File: src/rtl/logical_or_pkg.sv
// Shared types and limits for the logical-OR accumulator block.
package logical_or_pkg;

  typedef enum logic {
    EMPTY = 1'b0,
    FULL  = 1'b1
  } or_state_e;

  localparam int NUM_IN_MIN = 2;
  localparam int NUM_IN_MAX = 32;

endpackage

File: src/rtl/logical_or_sat_cnt.sv
// Generic saturating up-counter; clr has priority but a simultaneous inc is
// counted after the clear.
module logical_or_sat_cnt
  import logical_or_pkg::*;
#(
  parameter int CNT_W = 8
) (
  input  logic             clk,
  input  logic             rst_n,
  input  logic             inc,
  input  logic             clr,
  output logic [CNT_W-1:0] cnt
);

  localparam logic [CNT_W-1:0] CNT_MAX = '1;

  function automatic logic [CNT_W-1:0] sat_inc(input logic [CNT_W-1:0] v);
    return (v == CNT_MAX) ? v : v + CNT_W'(1);
  endfunction

  logic [CNT_W-1:0] cnt_p1;

  // stage p1: counter register
  always_ff @(posedge clk or negedge rst_n) begin
    if (!rst_n) begin
      cnt_p1 <= '0;
    end else if (clr) begin
      cnt_p1 <= inc ? CNT_W'(1) : '0;
    end else if (inc) begin
      cnt_p1 <= sat_inc(cnt_p1);
    end
  end

  assign cnt = cnt_p1;

endmodule

File: src/rtl/logical_or_acc.sv
// Registered NUM_IN-way logical OR with valid/ready handshake, sticky OR
// accumulator and optional saturating hit counter (LOGICAL_OR_HITCNT_EN).
module logical_or_acc
  import logical_or_pkg::*;
#(
  parameter int NUM_IN = 2,
  parameter int CNT_W  = 8
) (
  input  logic              clk,
  input  logic              rst_n,
  input  logic              in_valid,
  output logic              in_ready,
  input  logic [NUM_IN-1:0] in_data,
  input  logic              clear,
  output logic              out_valid,
  input  logic              out_ready,
  output logic              out,
  output logic              acc,
  output logic [CNT_W-1:0]  hit_cnt
);

  if (NUM_IN < NUM_IN_MIN || NUM_IN > NUM_IN_MAX) begin : g_bad_num_in
    $error("logical_or_acc: NUM_IN out of range");
  end
  if (CNT_W < 1) begin : g_bad_cnt_w
    $error("logical_or_acc: CNT_W must be at least 1");
  end

  or_state_e state_q, state_d;
  logic      out_p1;
  logic      acc_p1;
  logic      accept;
  logic      take;
  logic      r_p0;

  assign r_p0      = |in_data;
  assign out_valid = (state_q == FULL);
  assign in_ready  = (state_q == EMPTY) || out_ready;
  assign accept    = in_valid && in_ready;
  assign take      = out_valid && out_ready;

  always_comb begin
    state_d = state_q;
    case (state_q)
      EMPTY:   if (accept) state_d = FULL;
      FULL:    if (take && !accept) state_d = EMPTY;
      default: state_d = EMPTY;
    endcase
  end

  // stage p1: output stage and sticky accumulator
  always_ff @(posedge clk or negedge rst_n) begin
    if (!rst_n) begin
      state_q <= EMPTY;
      out_p1  <= 1'b0;
      acc_p1  <= 1'b0;
    end else begin
      state_q <= state_d;
      if (accept) out_p1 <= r_p0;
      if (clear) begin
        acc_p1 <= accept && r_p0;
      end else if (accept) begin
        acc_p1 <= acc_p1 | r_p0;
      end
    end
  end

  assign out = out_p1;
  assign acc = acc_p1;

`ifdef LOGICAL_OR_HITCNT_EN
  logical_or_sat_cnt #(
    .CNT_W (CNT_W)
  ) u_hit_cnt (
    .clk   (clk),
    .rst_n (rst_n),
    .inc   (accept && r_p0),
    .clr   (clear),
    .cnt   (hit_cnt)
  );
`else
  assign hit_cnt = '0;
`endif

endmodule
File: config.mk
export PLATFORM = asap7
export DESIGN_NAME = logical_or_acc
export DESIGN_NICKNAME = d
export VERILOG_FILES = /design/src/rtl/logical_or_pkg.sv /design/src/rtl/logical_or_sat_cnt.sv /design/src/rtl/logical_or_acc.sv
export SDC_FILE = /design/constraint.sdc
export NUM_CORES = 1
export LEC_CHECK = 0
export BUFFER_PORTS_ARGS = -buffer_cell BUFx4_ASAP7_75t_R
export CAP_MARGIN = 20
export CORE_AREA = 1 1 5.1 5.3
export CORNER = TC
export DETAILED_ROUTE_END_ITERATION = 16
export DIE_AREA = 0 0 6.1 6.3
export PLACE_DENSITY_LB_ADDON = 0.08
export SYNTH_ARGS = -nofsm -noshare
export SYNTH_HDL_FRONTEND = slang
export SYNTH_HIERARCHICAL = 1
export SYNTH_MINIMUM_KEEP_SIZE = 0
export SYNTH_SLANG_ARGS = --single-unit
File: constraint.sdc
# times in ps, capacitances in fF
create_clock -name clk -period 145 [get_ports clk]
set_input_delay 21.75 -clock clk [delete_from_list [all_inputs] [get_ports clk]]
set_output_delay 21.75 -clock clk [all_outputs]
set_load 2 [all_outputs]
File: asap7_excerpts/config.mk
# Some lines of asap7/config.mk
# The design's config.mk overrides what is set with ?=.
export DONT_USE_CELLS          = *x1p*_ASAP7* *xp*_ASAP7*
export DONT_USE_CELLS          += SDF* ICG*
export MIN_ROUTING_LAYER       ?= M2
export MIN_CLK_ROUTING_LAYER   ?= M4
export MAX_ROUTING_LAYER       ?= M7
File: asap7_excerpts/tech.lef
# Some lines of asap7/lef/asap7_tech_1x_201209.lef
LAYER M1
  TYPE ROUTING ;
  DIRECTION VERTICAL ;
  PITCH 0.036 ;
  WIDTH 0.018 ;
END M1
LAYER M2
  TYPE ROUTING ;
  DIRECTION HORIZONTAL ;
  WIDTH 0.018 ;
  PITCH 0.045 0.036 ;
END M2
LAYER M3
  TYPE ROUTING ;
  DIRECTION VERTICAL ;
  PITCH 0.036 ;
  WIDTH 0.018 ;
END M3
LAYER M4
  TYPE ROUTING ;
  DIRECTION HORIZONTAL ;
  PITCH 0.048 ;
  WIDTH 0.024 ;
END M4
LAYER M5
  TYPE ROUTING ;
  DIRECTION VERTICAL ;
  PITCH 0.048 ;
  WIDTH 0.024 ;
END M5
LAYER M6
  TYPE ROUTING ;
  DIRECTION HORIZONTAL ;
  PITCH 0.064 ;
  WIDTH 0.032 ;
END M6
LAYER M7
  TYPE ROUTING ;
  DIRECTION VERTICAL ;
  PITCH 0.064 ;
  WIDTH 0.032 ;
  TYPE ROUTING ;
  DIRECTION VERTICAL ;
END M7
# Some lines of asap7/lef/asap7sc7p5t_28_R_1x_220121a.lef
SITE asap7sc7p5t
  CLASS CORE ;
  SIZE 0.054 BY 0.270 ;
END asap7sc7p5t
File: asap7_excerpts/setRC.tcl
# Some lines of asap7/setRC.tcl
# kohm/um and fF/um, for estimates until the routed wires are extracted.
set_layer_rc -layer M2 -resistance 4.62311E-02 -capacitance 1.84542E-01
set_layer_rc -layer M3 -resistance 3.63251E-02 -capacitance 1.53955E-01
set_layer_rc -layer M4 -resistance 2.03083E-02 -capacitance 1.89434E-01
set_layer_rc -layer M5 -resistance 1.93005E-02 -capacitance 1.71593E-01
set_layer_rc -layer M6 -resistance 1.18619E-02 -capacitance 1.76146E-01
set_layer_rc -layer M7 -resistance 1.25311E-02 -capacitance 1.47030E-01
set_wire_rc -signal -resistance 3.23151E-02 -capacitance 1.73323E-01
set_wire_rc -clock -resistance 5.13971E-02 -capacitance 1.44549E-01
File: asap7_excerpts/cells.lib
/* An excerpt, not the whole library; the values are those that the flow read. It holds, for a
   selection of cell families, the type with the most instances after synthesis of run 1. It also
   covers part of the worst setup path after layout of run 1. Some of that path's arcs have their
   delay table, in full. Further tables are examples, with their first few index points only. All
   files have the units and conditions of the first. Everything else is left out. */
/* asap7/lib/NLDM/asap7sc7p5t_INVBUF_RVT_TT_nldm_220122.lib.gz */
library (asap7sc7p5t_INVBUF_RVT_TT_nldm_211120) {
  delay_model : table_lookup;
  capacitive_load_unit (1,ff);
  leakage_power_unit : "1pW";
  time_unit : "1ps";
  voltage_unit : "1V";
  nom_temperature : 25;
  nom_voltage : 0.7;
  operating_conditions (PVT_0P7V_25C) {
    process : 1;
    temperature : 25;
    voltage : 0.7;
  }
  lu_table_template (delay_template_7x7_x1) {
    variable_1 : input_net_transition;
    variable_2 : total_output_net_capacitance;
  }
  cell (BUFx2_ASAP7_75t_R) {
    area : 0.0729;
    leakage_power () {
      value : 136.426;
    }
    pin (Y) {
      direction : output;
      function : "A";
    }
    pin (A) {
      direction : input;
      capacitance : 0.534279;
    }
  }
  cell (BUFx6f_ASAP7_75t_R) {
    area : 0.1458;
    pin (Y) {
      direction : output;
      function : "A";
      timing () {
        related_pin : "A";
        timing_sense : positive_unate;
        timing_type : combinational;
        cell_fall (delay_template_7x7_x1) {
          index_1 ("5, 10, 20, 40, 80, 160, 320");
          index_2 ("2.88, 5.76, 11.52, 23.04, 46.08, 92.16, 184.32");
          values ( \
            "15.8558, 18.1043, 21.8641, 28.5753, 41.4033, 66.7055, 117.228", \
            "17.6858, 19.9362, 23.7036, 30.4251, 43.2495, 68.5685, 119.083", \
            "21.2604, 23.4789, 27.2467, 33.9522, 46.7578, 72.028, 122.543", \
            "27.2737, 29.6023, 33.501, 40.2615, 53.0502, 78.4474, 128.971", \
            "35.5785, 38.1133, 42.1747, 49.1103, 61.9839, 87.2891, 137.748", \
            "46.8189, 49.6562, 54.0969, 61.3466, 74.2953, 99.6163, 150.213", \
            "62.2754, 65.5446, 70.569, 78.3292, 91.6669, 116.761, 167" \
          );
        }
      }
    }
    pin (A) {
      direction : input;
      capacitance : 1.20287;
    }
  }
  cell (INVx1_ASAP7_75t_R) {
    area : 0.04374;
    leakage_power () {
      value : 51.1588;
    }
    pin (Y) {
      direction : output;
      function : "!A";
    }
    pin (A) {
      direction : input;
      capacitance : 0.619928;
    }
  }
}
/* asap7/lib/NLDM/asap7sc7p5t_SEQ_RVT_TT_nldm_220123.lib */
library (asap7sc7p5t_SEQ_RVT_TT_nldm_220123) {
  lu_table_template (delay_template_7x7) {
    variable_1 : input_net_transition;
    variable_2 : total_output_net_capacitance;
  }
  power_lut_template (passive_power_template_7x1) {
    variable_1 : input_transition_time;
  }
  cell (DFFASRHQNx1_ASAP7_75t_R) {
    area : 0.37908;
    leakage_power () {
      value : 288.555;
    }
    pin (QN) {
      direction : output;
      function : "IQN";
      timing () {
        related_pin : "CLK";
        timing_sense : non_unate;
        timing_type : rising_edge;
        cell_fall (delay_template_7x7) {
          index_1 ("5, 10, 20, 40, 80, 160, 320");
          index_2 ("0.72, 1.44, 2.88, 5.76, 11.52, 23.04, 46.08");
          values ( \
            "52.3163, 58.133, 67.2161, 80.6453, 102.26, 141.037, 216.121", \
            "54.0278, 59.8579, 68.9454, 82.3745, 103.994, 142.767, 217.848", \
            "57.3852, 63.2169, 72.3062, 85.7377, 107.359, 146.133, 221.215", \
            "63.0432, 68.8819, 77.9739, 91.4094, 113.046, 151.79, 226.828", \
            "71.2421, 77.1001, 86.1947, 99.6339, 121.274, 160.028, 235.072", \
            "82.509, 88.3227, 97.4044, 110.844, 132.466, 171.227, 246.26", \
            "97.6352, 103.419, 112.47, 125.896, 147.549, 186.348, 261.403" \
          );
        }
      }
    }
    pin (CLK) {
      direction : input;
      capacitance : 0.462899;
      internal_power () {
        when : "(!D * !RESETN * !SETN * !QN)";
        rise_power (passive_power_template_7x1) {
          index_1 ("5, 10, 20");
          values ( \
            "0.267014, 0.264108, 0.259228" \
          );
        }
      }
    }
    pin (D) {
      direction : input;
      capacitance : 0.561679;
    }
    pin (RESETN) {
      direction : input;
      capacitance : 0.73979;
    }
    pin (SETN) {
      direction : input;
      capacitance : 1.07945;
    }
    ff (IQN,IQNN) {
      clear : "!SETN";
      clocked_on : "CLK";
      next_state : "!D";
      preset : "!RESETN";
    }
  }
}
-- Word-level counts from Yosys, hierarchy flattened
Cells that the tools add are included.
- multiplexer cells: 5
- bitwise logic cells: 2
- reductions and logical operators: 8
- operators by type and width (operator ; count):
    $logic_and A1 B1 Y1 ; 4
    $mux W1 ; 4
    $pmux W1 S2 ; 1
    $reduce_bool A2 Y1 ; 1
    $reduce_or A2 Y1 ; 1
    $logic_not A1 Y1 ; 1
    $logic_or A1 B1 Y1 ; 1
    $not A1 Y1 ; 1
    $or A1 B1 Y1 ; 1
- register bits: 3
- bits of input ports: 7
- output and inout bits: 12
- word-level logic and storage cells: 18

-- Logic depth before layout (Yosys ltp)
Gate-level depths: netlist of run 1.
- depth in word-level cells: 7
- gate-level depth with buffers: 3
- gate-level depth less buffers: 3

-- Least setup slack after synthesis of run 1
Ideal clock, no wire load.
- kind: register to register
- start point: register state_q (netlist: out_valid)
- end point: register out_p1 (netlist: out)
- setup time: 18.5 ps
- arrival: 130.3 ps
- data required time: 126.5 ps
- setup slack: -3.8 ps
- cell stages (with the launch flop): 4
- buffers on the path: 0
- period minus slack after synthesis: 148.8 ps
- cells stage by stage: DFFASRHQNx1 -> OAI21x1 -> OR3x1 -> AND2x4
- cells in the longest elaborated chain, start to end: 3
- ends and longest elaborated chain (what ; line ; source):
    start, declared ; logical_or_acc.sv:29 ; or_state_e state_q, state_d;
    start signal, assigned ; logical_or_acc.sv:58 ; state_q <= state_d;
    $not A1 Y1 ; logical_or_acc.sv:38 ; assign in_ready = (state_q == EMPTY) || out_ready;
    $logic_or A1 B1 Y1 ; logical_or_acc.sv:38 ;
    $logic_and A1 B1 Y1 ; logical_or_acc.sv:39 ; assign accept = in_valid && in_ready;
    end signal, assigned ; logical_or_acc.sv:59 ; if (accept) out_p1 <= r_p0;
    end, declared ; logical_or_acc.sv:30 ; logic out_p1;
No other way between the ends.
A chain may end at the register's enable or synchronous reset.

-- Final worst setup path of run 1
- start point: register state_q (netlist: out_valid)
- end point: output port in_ready
- cells in the longest elaborated chain, start to end: 2
- ends and longest elaborated chain (what ; line ; source):
    $not A1 Y1 ; logical_or_acc.sv:38 ;
    $logic_or A1 B1 Y1 ; logical_or_acc.sv:38 ;
    end, declared ; logical_or_acc.sv:12 ; output logic in_ready,
No other way between the ends.

-- Cells and area after synthesis of run 1, for the excerpt's cell types
- cells by type (cell ; count ; total area (µm²)):
    BUFx2 ; 8 ; 0.583
    INVx1 ; 4 ; 0.175
    DFFASRHQNx1 ; 3 ; 1.137
    other types (10) ; 11 ; 1.021
    all cells ; 26 ; 2.916

-- Slew, load and delay along the final worst setup path of run 1
With extracted wires. A load is pins plus wire; the timer also models wire resistance, so a delay can differ from the table's value at that load.
- kind: register to output
- clock arrival at the launching flip-flop: 33.6 ps
- arc by arc (cell ; arc ; edge in and out ; input wire delay (ps) ; slew at the input (ps) ; load (fF) ; arc delay (ps)):
    DFFASRHQNx1 ; CLK to QN ; rise to fall ; 0.0 ; 9.1 ; 1.95 ; 62.7
    OR2x2 ; A to Y ; fall to fall ; 0.1 ; 32.1 ; 1.93 ; 31.2
    BUFx6f ; A to Y ; fall to fall ; 0.1 ; 13.3 ; 2.14 ; 18.2
- arrival: 146.2 ps
- data required time: 123.2 ps
- setup slack: -23.0 ps

==> results of run 1 <==
-- registers in the layout, indices dropped and copies added (netlist names) --
register	flops
acc	1
out	1
out_valid	1
-- metal layers --
| layer | vias to the layer above | global-route usage, % | part of all wire [%] |
|---|---|---|---|
| M6 | 0 | 0 | 0 |
| M5 | 0 | 3.373 | 17 |
| M1 | 97 | - | - |
| M4 | 10 | 2.523 | 18 |
| M2 | 116 | 3.704 | 33 |
| M3 | 22 | 2.766 | 32 |
| M7 | - | 0 | 0 |
-- cell usage after synthesis --
| cell | count |
|---|---|
| BUFx2 | 8 |
| INVx1 | 4 |
| DFFASRHQNx1 | 3 |
| NAND2x1 | 2 |
| AND2x4 | 1 |
| BUFx3 | 1 |
| NOR2x1 | 1 |
| OAI21x1 | 1 |
| OAI22x1 | 1 |
| OR2x2 | 1 |
| OR3x1 | 1 |
| TIEHIx1 | 1 |
| TIELOx1 | 1 |
-- cells by family after synthesis --
group | after synthesis | share of synthesized area (%)
AO/OA/AOI/OAI | 2 | 9.000
buffers and inverters | 13 | 29.00
flip-flops | 3 | 39.00
other | 2 | 3.000
AND/OR/NAND/NOR | 6 | 20.00
-- path summary, 6_finish.rpt --
check	from	endpoint	slack (ps)	cells after the start
setup / recovery	out_valid	in_ready	-23	2
hold / removal	clear	acc	3	2
setup reg to reg	out_valid	out	-19	4
hold reg to reg	acc	acc	69	2
max in group asynchronous	rst_n	out_valid	114	3
min in group asynchronous	rst_n	acc	16	3
-- worst reg2reg max path, stage by stage, from the launching register on --
cell and delay [ps]:
DFFASRHQNx1 63, BUFx3 25, OAI21x1 19, OR3x1 22
AND2x4 18
-- final cells by class --
class	count	area [um^2]
tap	30	0.8748
tie	11	0.4811
fill	90	10.91
timing repair buffer	17	1.691
multi-input combinational	8	0.8456
clock buffer	4	0.2916
sequential	3	1.137
inverter	4	0.1750
-- metrics by stage --
step | instances | hold slack [ps] | total power, mW | area [um^2]
global route | 77 | 2.198 | 0.09957 | 5.497
finish | 77 | 3.047 | 0.09517 | 5.497
floorplan | 35 | 0.5873 | 0.04177 | 3.310
detailed placement | 67 | 20.14 | 0.04953 | 4.622
global placement | 67 | 20.31 | 0.04947 | 4.622
CTS | 77 | 2.897 | 0.09575 | 5.497
-- power breakdown --
part / internal, mW / leakage (nW) / switching [mW]
Sequential: 0.0237 / 0.562 / 0.00140
Combinational: 0.0171 / 2.99 / 0.0131
Clock: 0.0274 / 0.273 / 0.0123
Total: 0.0683 / 3.82 / 0.0269
-- what timing repair did --
item,4_1_cts,5_1_grt
hold buffers,2,0
hold endpoints to repair,3,0
setup endpoints to repair,5,6
cloned,0,0
setup buffers,4,0
gates resized for setup,5,0
pin swaps,2,1
==> out/metrics.csv, run 1 <==
metric;value;unit
status;finished, violations left;
failing checks;negative setup slack;
post-route ant nets;0;
via density per instance;3.182;
crit-path max FO;3;
DR DRC count;0;
Vias;245;
final-report max-slew violation count;0;
Die Y;6.300;um
Syn Area/Cell;0.1122;um^2
WS Path Type;flip-flop to output port;
P&R area growth vs syn;88.50;%
# H-tree levels;1;
first-pass GRT wire length;102;um
DP Wirelength;54;um
site row count;15;
share of cells above drive strength 1;48.94;%
CTS tree;done;
M2 Routed Length;20;um
relative slew slack;89.96;%
sequential fraction of the synthesis area;39.00;%
Mapped Cells;26;
drt first pass iters;1;
Peak Freq;5954;MHz
clock-pin slew on the worst setup and hold paths;10;ps
Pleak;3.823;nW
largest net degree at the start of global routing;4;
die width;6.100;um
Final Core Density;33.51;%
wire length on M4;11;um
Area contributors post-synth;DFFASRHQNx1 39%, BUFx2 20%, INVx1 6.0%, NAND2x1 6.0%, AND2x4 5.0%;
crit path buf inv count;1;
DRT iter0 DRCs;0;
io pins;19;
Core ar.;16.40;um^2
CTS Buffer Depth;2;
Starting Density;17.78;%
Clk Latency, worst-skew pair;34;ps
Slew @ Worst Pin;32.11;ps
routed wl M3;19;um
most common cell after layout, fill and taps aside;TIELOx1;
number of CTS-inserted buffers;3;
CP max stage cell;DFFASRHQNx1;
HP Class;primary input to flip-flop;
Crit. End Element;output port;
Distinct cells, synth;13;
Pwr Density;17310;mW/mm^2
total of max-cap violations;0;
post-synth top area cell;DFFASRHQNx1;
die area;38.43;um^2
Clock Skews;0.7691;ps
Root Driver;BUFx2;
final net count;55;
port bufs;10;
Final min period;168.0;ps
WL/cell;0.7792;um
Total GRT Usage;2.368;%
CTS sink count;3;
Cell Area, Synth;2.916;um^2
final hold vios;0;
CP max stage delay;63;ps
crit path DAT;146;ps
vias in the first global route;256;
period utilization;115.8;%
CP Cell Sequence;OR2x2 > BUFx6f;
synth warn;32;
final setup vio count;6;
GP Congestion;0.4704;
Critical Path RT;123;ps
CP top delay family;flip-flops;
aggregate global routing overflow;0;
Total Wirelength;60;um
top cell type's share of synthesized area;39.00;%
worst setup margin;-22.97;ps
unrepaired setup endpoints after global routing;yes;
dpl ws;-2.461;ps
Synth Register Bits;3;
commonest cells after routing, fill and taps aside;8 x TIELOx1, 6 x BUFx2, 6 x BUFx4;
ant diodes;0;
Setup TNS;-67.34;ps
Worst setup SP type;flip-flop;
IR drop worst, VDD;3.141;mV
No activity file was read; power rests on OpenSTA's default activity.
==> inputs of run 2 (changes only) <==
- CAP_MARGIN: 20 -> not set
- PLACE_DENSITY: not set -> 0.49
- PLACE_DENSITY_LB_ADDON: 0.08 -> not set
==> out/metrics.csv, run 2 (synthesis results as in run 1) <==
metric;value;unit;change
status;finished, violations left;;
failing checks;negative setup slack;;
Clock Skews;1.047;ps;+0.2777 ps
period utilization;116.6;%;+0.73 points
number of cells on the worst reg-to-reg path;4;;unchanged
Total GRT Usage;2.252;%;-0.12 points
CP Cell Sequence;OR2x2 > BUFx6f;;
Clk Latency, worst-skew pair;34;ps;about the same
WL/cell;0.7662;um;-1.7%
largest net degree at the start of global routing;4;;unchanged
Slew @ Worst Pin;33.21;ps;+1.102 ps
CP max stage cell;DFFASRHQNx1;;
via density per instance;3.117;;-2.0%
Pwr Density;17240;mW/mm^2;-0.45%
CP max stage delay;64;ps;about the same
Crit. Startpoint;out_valid;;
Final min period;169.0;ps;+1.055 ps
CTS Buffer Depth;2;;unchanged
final hold vios;0;;unchanged
final cell count without fillers;77;;unchanged
setup slack, reg-to-reg;-20;ps;about the same
Pleak;3.824;nW;about the same
IR drop worst, VDD;2.235;mV;-29%
CTS tree;done;;
die width;6.100;um;unchanged
port bufs;10;;unchanged
io pins;19;;unchanged
final-report max-slew violation count;0;;unchanged
dpl cells;67;;unchanged
relative slew slack;89.62;%;-0.34 points
CP top delay family;flip-flops;;
Final Core Density;33.51;%;unchanged
WS Path Type;flip-flop to output port;;
worst setup margin;-24.02;ps;-1.055 ps
worst r2r src;out_valid;;
aggregate global routing overflow;0;;unchanged
worst setup path end;in_ready;;
Stages on worst setup path;2;;unchanged
GP Congestion;0.4582;;-2.6%
Root Driver;BUFx2;;
crit path buf inv count;1;;unchanged
CTS sink count;3;;unchanged
Die Y;6.300;um;unchanged
Vias;240;;-2.0%
DRT iter0 DRCs;0;;unchanged
most common cell after layout, fill and taps aside;TIELOx1;;
HP Class;primary input to flip-flop;;
crit path DAT;147;ps;about the same
Worst setup SP type;flip-flop;;
commonest cells after routing, fill and taps aside;8 x TIELOx1, 6 x BUFx2, 6 x BUFx4;;
post-route ant nets;0;;unchanged
# H-tree levels;1;;unchanged
Peak Freq;5916;MHz;-0.62%
ant diodes;0;;unchanged
Core ar.;16.40;um^2;unchanged
share of cells above drive strength 1;48.94;%;unchanged
crit-path max FO;3;;unchanged
Critical Path RT;123;ps;about the same
design area;5.497;um^2;unchanged
DP Wirelength;51.80;um;-4.1%
first-pass GRT wire length;96;um;-5.9%
Power Total;0.09474;mW;-0.45%
Critical R2R Capture;out;;
clock-pin slew on the worst setup and hold paths;9;ps;about the same
drt first pass iters;1;;unchanged
Crit. End Element;output port;;
unrepaired setup endpoints after global routing;yes;;
number of CTS-inserted buffers;3;;unchanged
placed cell area;4.622;um^2;unchanged
vias in the first global route;281;;+9.8%
die area;38.43;um^2;unchanged
DR DRC count;0;;unchanged
site row count;15;;unchanged
P&R area growth vs syn;88.50;%;unchanged
final net count;55;;unchanged
Total Wirelength;59;um;-1.7%
total of max-cap violations;0;;unchanged
Starting Density;17.78;%;unchanged
final setup vio count;6;;unchanged
-- run 2: metal layers --
metal | track usage, % | share of wire (%) | wire (um) | vias to the layer above
M3 | 3.906 | 44 | 26 | 21
M5 | 3.264 | 15 | 9 | 0
M2 | 2.261 | 20 | 12 | 110
M7 | 0 | 0 | 0 | -
M1 | - | - | - | 97
M4 | 1.950 | 19 | 11 | 12
M6 | 0 | 0 | 0 | 0
-- run 2: through the flow --
stage                     setup WS (ps)  TNS (ps)  hold WS, ps
after global routing             -29.96    -107.7        2.729
after CTS                        -26.46    -78.72        2.850
final                            -24.02    -70.21        3.302
after detailed placement         -4.028    -4.594        19.99
after global placement           -3.013    -3.013        19.91
after floorplan                   1.107         0       0.5873
-- run 2: cell type report --
class                   instances  area (um^2)
well taps                      30       0.8748
flip-flops and latches          3        1.137
multi-input cells               8       0.8456
repair buffers                 17        1.691
clock buffers                   4       0.2916
tie cells                      11       0.4811
inverters                       4       0.1750
fillers                       109        10.91
-- run 2: what timing repair did --
| action | 4_1_cts | 5_1_grt |
|---|---|---|
| hold endpoints to repair | 3 | 0 |
| resized for setup | 5 | 0 |
| setup buffers | 4 | 0 |
| hold buffers | 2 | 0 |
| pin swaps | 2 | 2 |
| setup endpoints to repair | 5 | 7 |
-- run 2: worst min-delay path by stage --
| stage | start | to | slack (ps) | cells after the start |
|---|---|---|---|---|
| after global placement | rst_n | acc | 20 | 1 |
| final | clear | acc | 3 | 2 |
| after CTS | clear | acc | 3 | 2 |
| after floorplan | rst_n | acc | 0.6 | 0 |
| after detailed placement | rst_n | out | 20 | 1 |
| after global routing | clear | acc | 3 | 2 |
-- run 2: power by group --
part           total [mW]  switching, mW  internal, mW
registers          0.0251        0.00144        0.0237
logic              0.0302         0.0131        0.0171
clock network      0.0394         0.0120        0.0274
-- run 2: worst reg2reg max path: stages, from the launching register on --
cell and delay (ps):
DFFASRHQNx1 64, BUFx3 26, OAI21x1 18, OR3x1 22
AND2x4 19
==> inputs of run 3 (changes only) <==
- BUFFER_PORTS_ARGS: -buffer_cell BUFx4_ASAP7_75t_R -> not set
- DONT_BUFFER_PORTS: not set -> 1
- PLACE_DENSITY: 0.49 -> 0.37
- SLEW_MARGIN: not set -> 20
- clock period: 145 -> 220 ps (I/O delays scaled with it)
==> out/metrics.csv, run 3 (synthesis results as in run 1) <==
metric;value;unit;change
Stages on worst setup path;1;;-1
Crit. End Element;output port;;
Clock Skews;1.059;ps;+0.01169 ps
worst r2r src;out_valid;;
Net Sw Frac;29.28;%;+1.3 points
WL/cell;0.8889;um;+16%
IR drop worst, VDD;2.113;mV;-5.5%
DRT iter0 DRCs;8;;+8
CP top delay family;flip-flops;;
unrepaired setup endpoints after global routing;no;;
Crit. Startpoint;out_valid;;
status;finished clean;;
CTS tree;done;;
part of the power in combinational logic;17.6;%;-14 points
CTS sink count;3;;unchanged
io pins;19;;unchanged
share of cells above drive strength 1;27.27;%;-22 points
HP Class;primary input to flip-flop;;
Critical Path RT;187;ps;+64 ps
die width;6.100;um;unchanged
worst setup path end;in_ready;;
Clock Power Share;49.9;%;+8.3 points
final hold vios;0;;unchanged
final setup vio count;0;;-6
number of cells on the worst reg-to-reg path;3;;-1
DR DRC count;0;;unchanged
Peak Freq;5899;MHz;
die area;38.43;um^2;unchanged
Internal;0.03700;mW;-46%
Die Y;6.300;um;unchanged
cts hold-fix bufs;3;;+1
fill cell count;95;;-13%
drt first pass iters;2;;+1
first-pass GRT wire length;88;um;-8.3%
CP Cell Sequence;OR2x2;;
aggregate global routing overflow;0;;unchanged
Root Driver;BUFx2;;
Final min period;169.5;ps;
P_sw;0.01532;mW;-42%
dpl ws;63.08;ps;+67.11 ps
Critical R2R Capture;out;;
CP max stage delay;67;ps;+4 ps
Starting Density;17.78;%;unchanged
final hold slack;0.7510;ps;-2.551 ps
post-route ant nets;0;;unchanged
Total Wirelength;56;um;-5.1%
dpl cells;56;;-16%
port bufs;0;;-10
placed cell area;3.514;um^2;-24%
final-report max-slew violation count;0;;unchanged
P&R area growth vs syn;38.00;%;
clock-pin slew on the worst setup and hold paths;9;ps;about the same
site row count;15;;unchanged
Clk Latency, worst-skew pair;34;ps;about the same
relative slew slack;88.11;%;-1.5 points
setup slack, reg-to-reg;63;ps;+83 ps
most common cell after layout, fill and taps aside;TIELOx1;;
Pwr Density;13000;mW/mm^2;-25%
design area;4.024;um^2;-27%
DP Wirelength;52.60;um;+1.5%
post-CTS setup buffer count;0;;-4
worst setup margin;50.49;ps;+74.51 ps
GP Congestion;0.4575;;-0.15%
commonest cells after routing, fill and taps aside;8 x TIELOx1, 7 x BUFx2, 4 x INVx1;;
Setup TNS;0;ps;+70.21 ps
Total GRT Usage;2.058;%;-0.19 points
final net count;41;;-25%
area of the multi-input gates;0.8456;um^2;unchanged
# H-tree levels;1;;unchanged
Slew @ Worst Pin;38.04;ps;+4.823 ps
number of CTS-inserted buffers;3;;unchanged
CTS Buffer Depth;2;;unchanged
Core ar.;16.40;um^2;unchanged
WS Path Type;flip-flop to output port;;
crit path DAT;137;ps;-11 ps
Pleak;1.883;nW;-51%
Seq pwr share;32.5;%;+6.0 points
via density per instance;2.857;;-8.3%
Worst setup SP type;flip-flop;;
final cell count without fillers;63;;-18%
crit-path max FO;3;;unchanged
total of max-cap violations;0;;unchanged
Vias;180;;-25%
largest net degree at the start of global routing;4;;unchanged
PostCTS Resize Cnt;0;;-5
vias in the first global route;216;;-23%
CP max stage cell;DFFASRHQNx1;;
period utilization;77.05;%;
crit path buf inv count;0;;-1
ant diodes;0;;unchanged
Reg area;1.137;um^2;unchanged
==> run 3: cell count changes in the layout (fill, tap and decap cells not counted) <==
cell / previous run / this run
BUFx4: 6 / 0
BUFx2: 6 / 7
BUFx6f: 1 / 0
BUFx4f: 3 / 0
BUFx3: 5 / 0
==> run 3: area by class of cell <==
class	count	share of cell area [%]
well taps	30	21.74
tie cells	11	11.96
multi-input cells	8	21.01
clock buffers	4	7.246
inverters	4	4.348
repair buffers	3	5.435
flip-flops and latches	3	28.26
==> run 3: stage by stage <==
stage | power (mW) | util [%]
after global placement | 0.02523 | 21.42
final | 0.05232 | 24.53
after global routing | 0.05479 | 24.53
after floorplan | 0.02755 | -
after CTS | 0.05279 | 24.53
after detailed placement | 0.02530 | 21.42
==> run 3: worst min path at each step <==
stage	from	endpoint	cells after the start
after floorplan	rst_n	acc	0
after global placement	rst_n	acc	0
after detailed placement	rst_n	acc	0
after CTS	in_valid	out_valid	2
after global routing	in_valid	out_valid	2
final	in_valid	out_valid	2
==> run 3: metal layers <==
layer / routed length, um / global-route usage, %
M2: 12 / 2.561
M4: 14 / 2.523
M6: 0 / 0
M5: 9 / 2.938
M7: 0 / 0
M3: 19 / 2.685
==> run 3: power by group through the flow <==
stage / registers, mW / logic (mW) / clock network, mW
after floorplan: 0.0170 / 0.0106 / 0
after global placement: 0.0172 / 0.00800 / 0
after detailed placement: 0.0173 / 0.00803 / 0
after CTS: 0.0171 / 0.00924 / 0.0265
after global routing: 0.0172 / 0.00982 / 0.0278
final: 0.0170 / 0.00923 / 0.0261
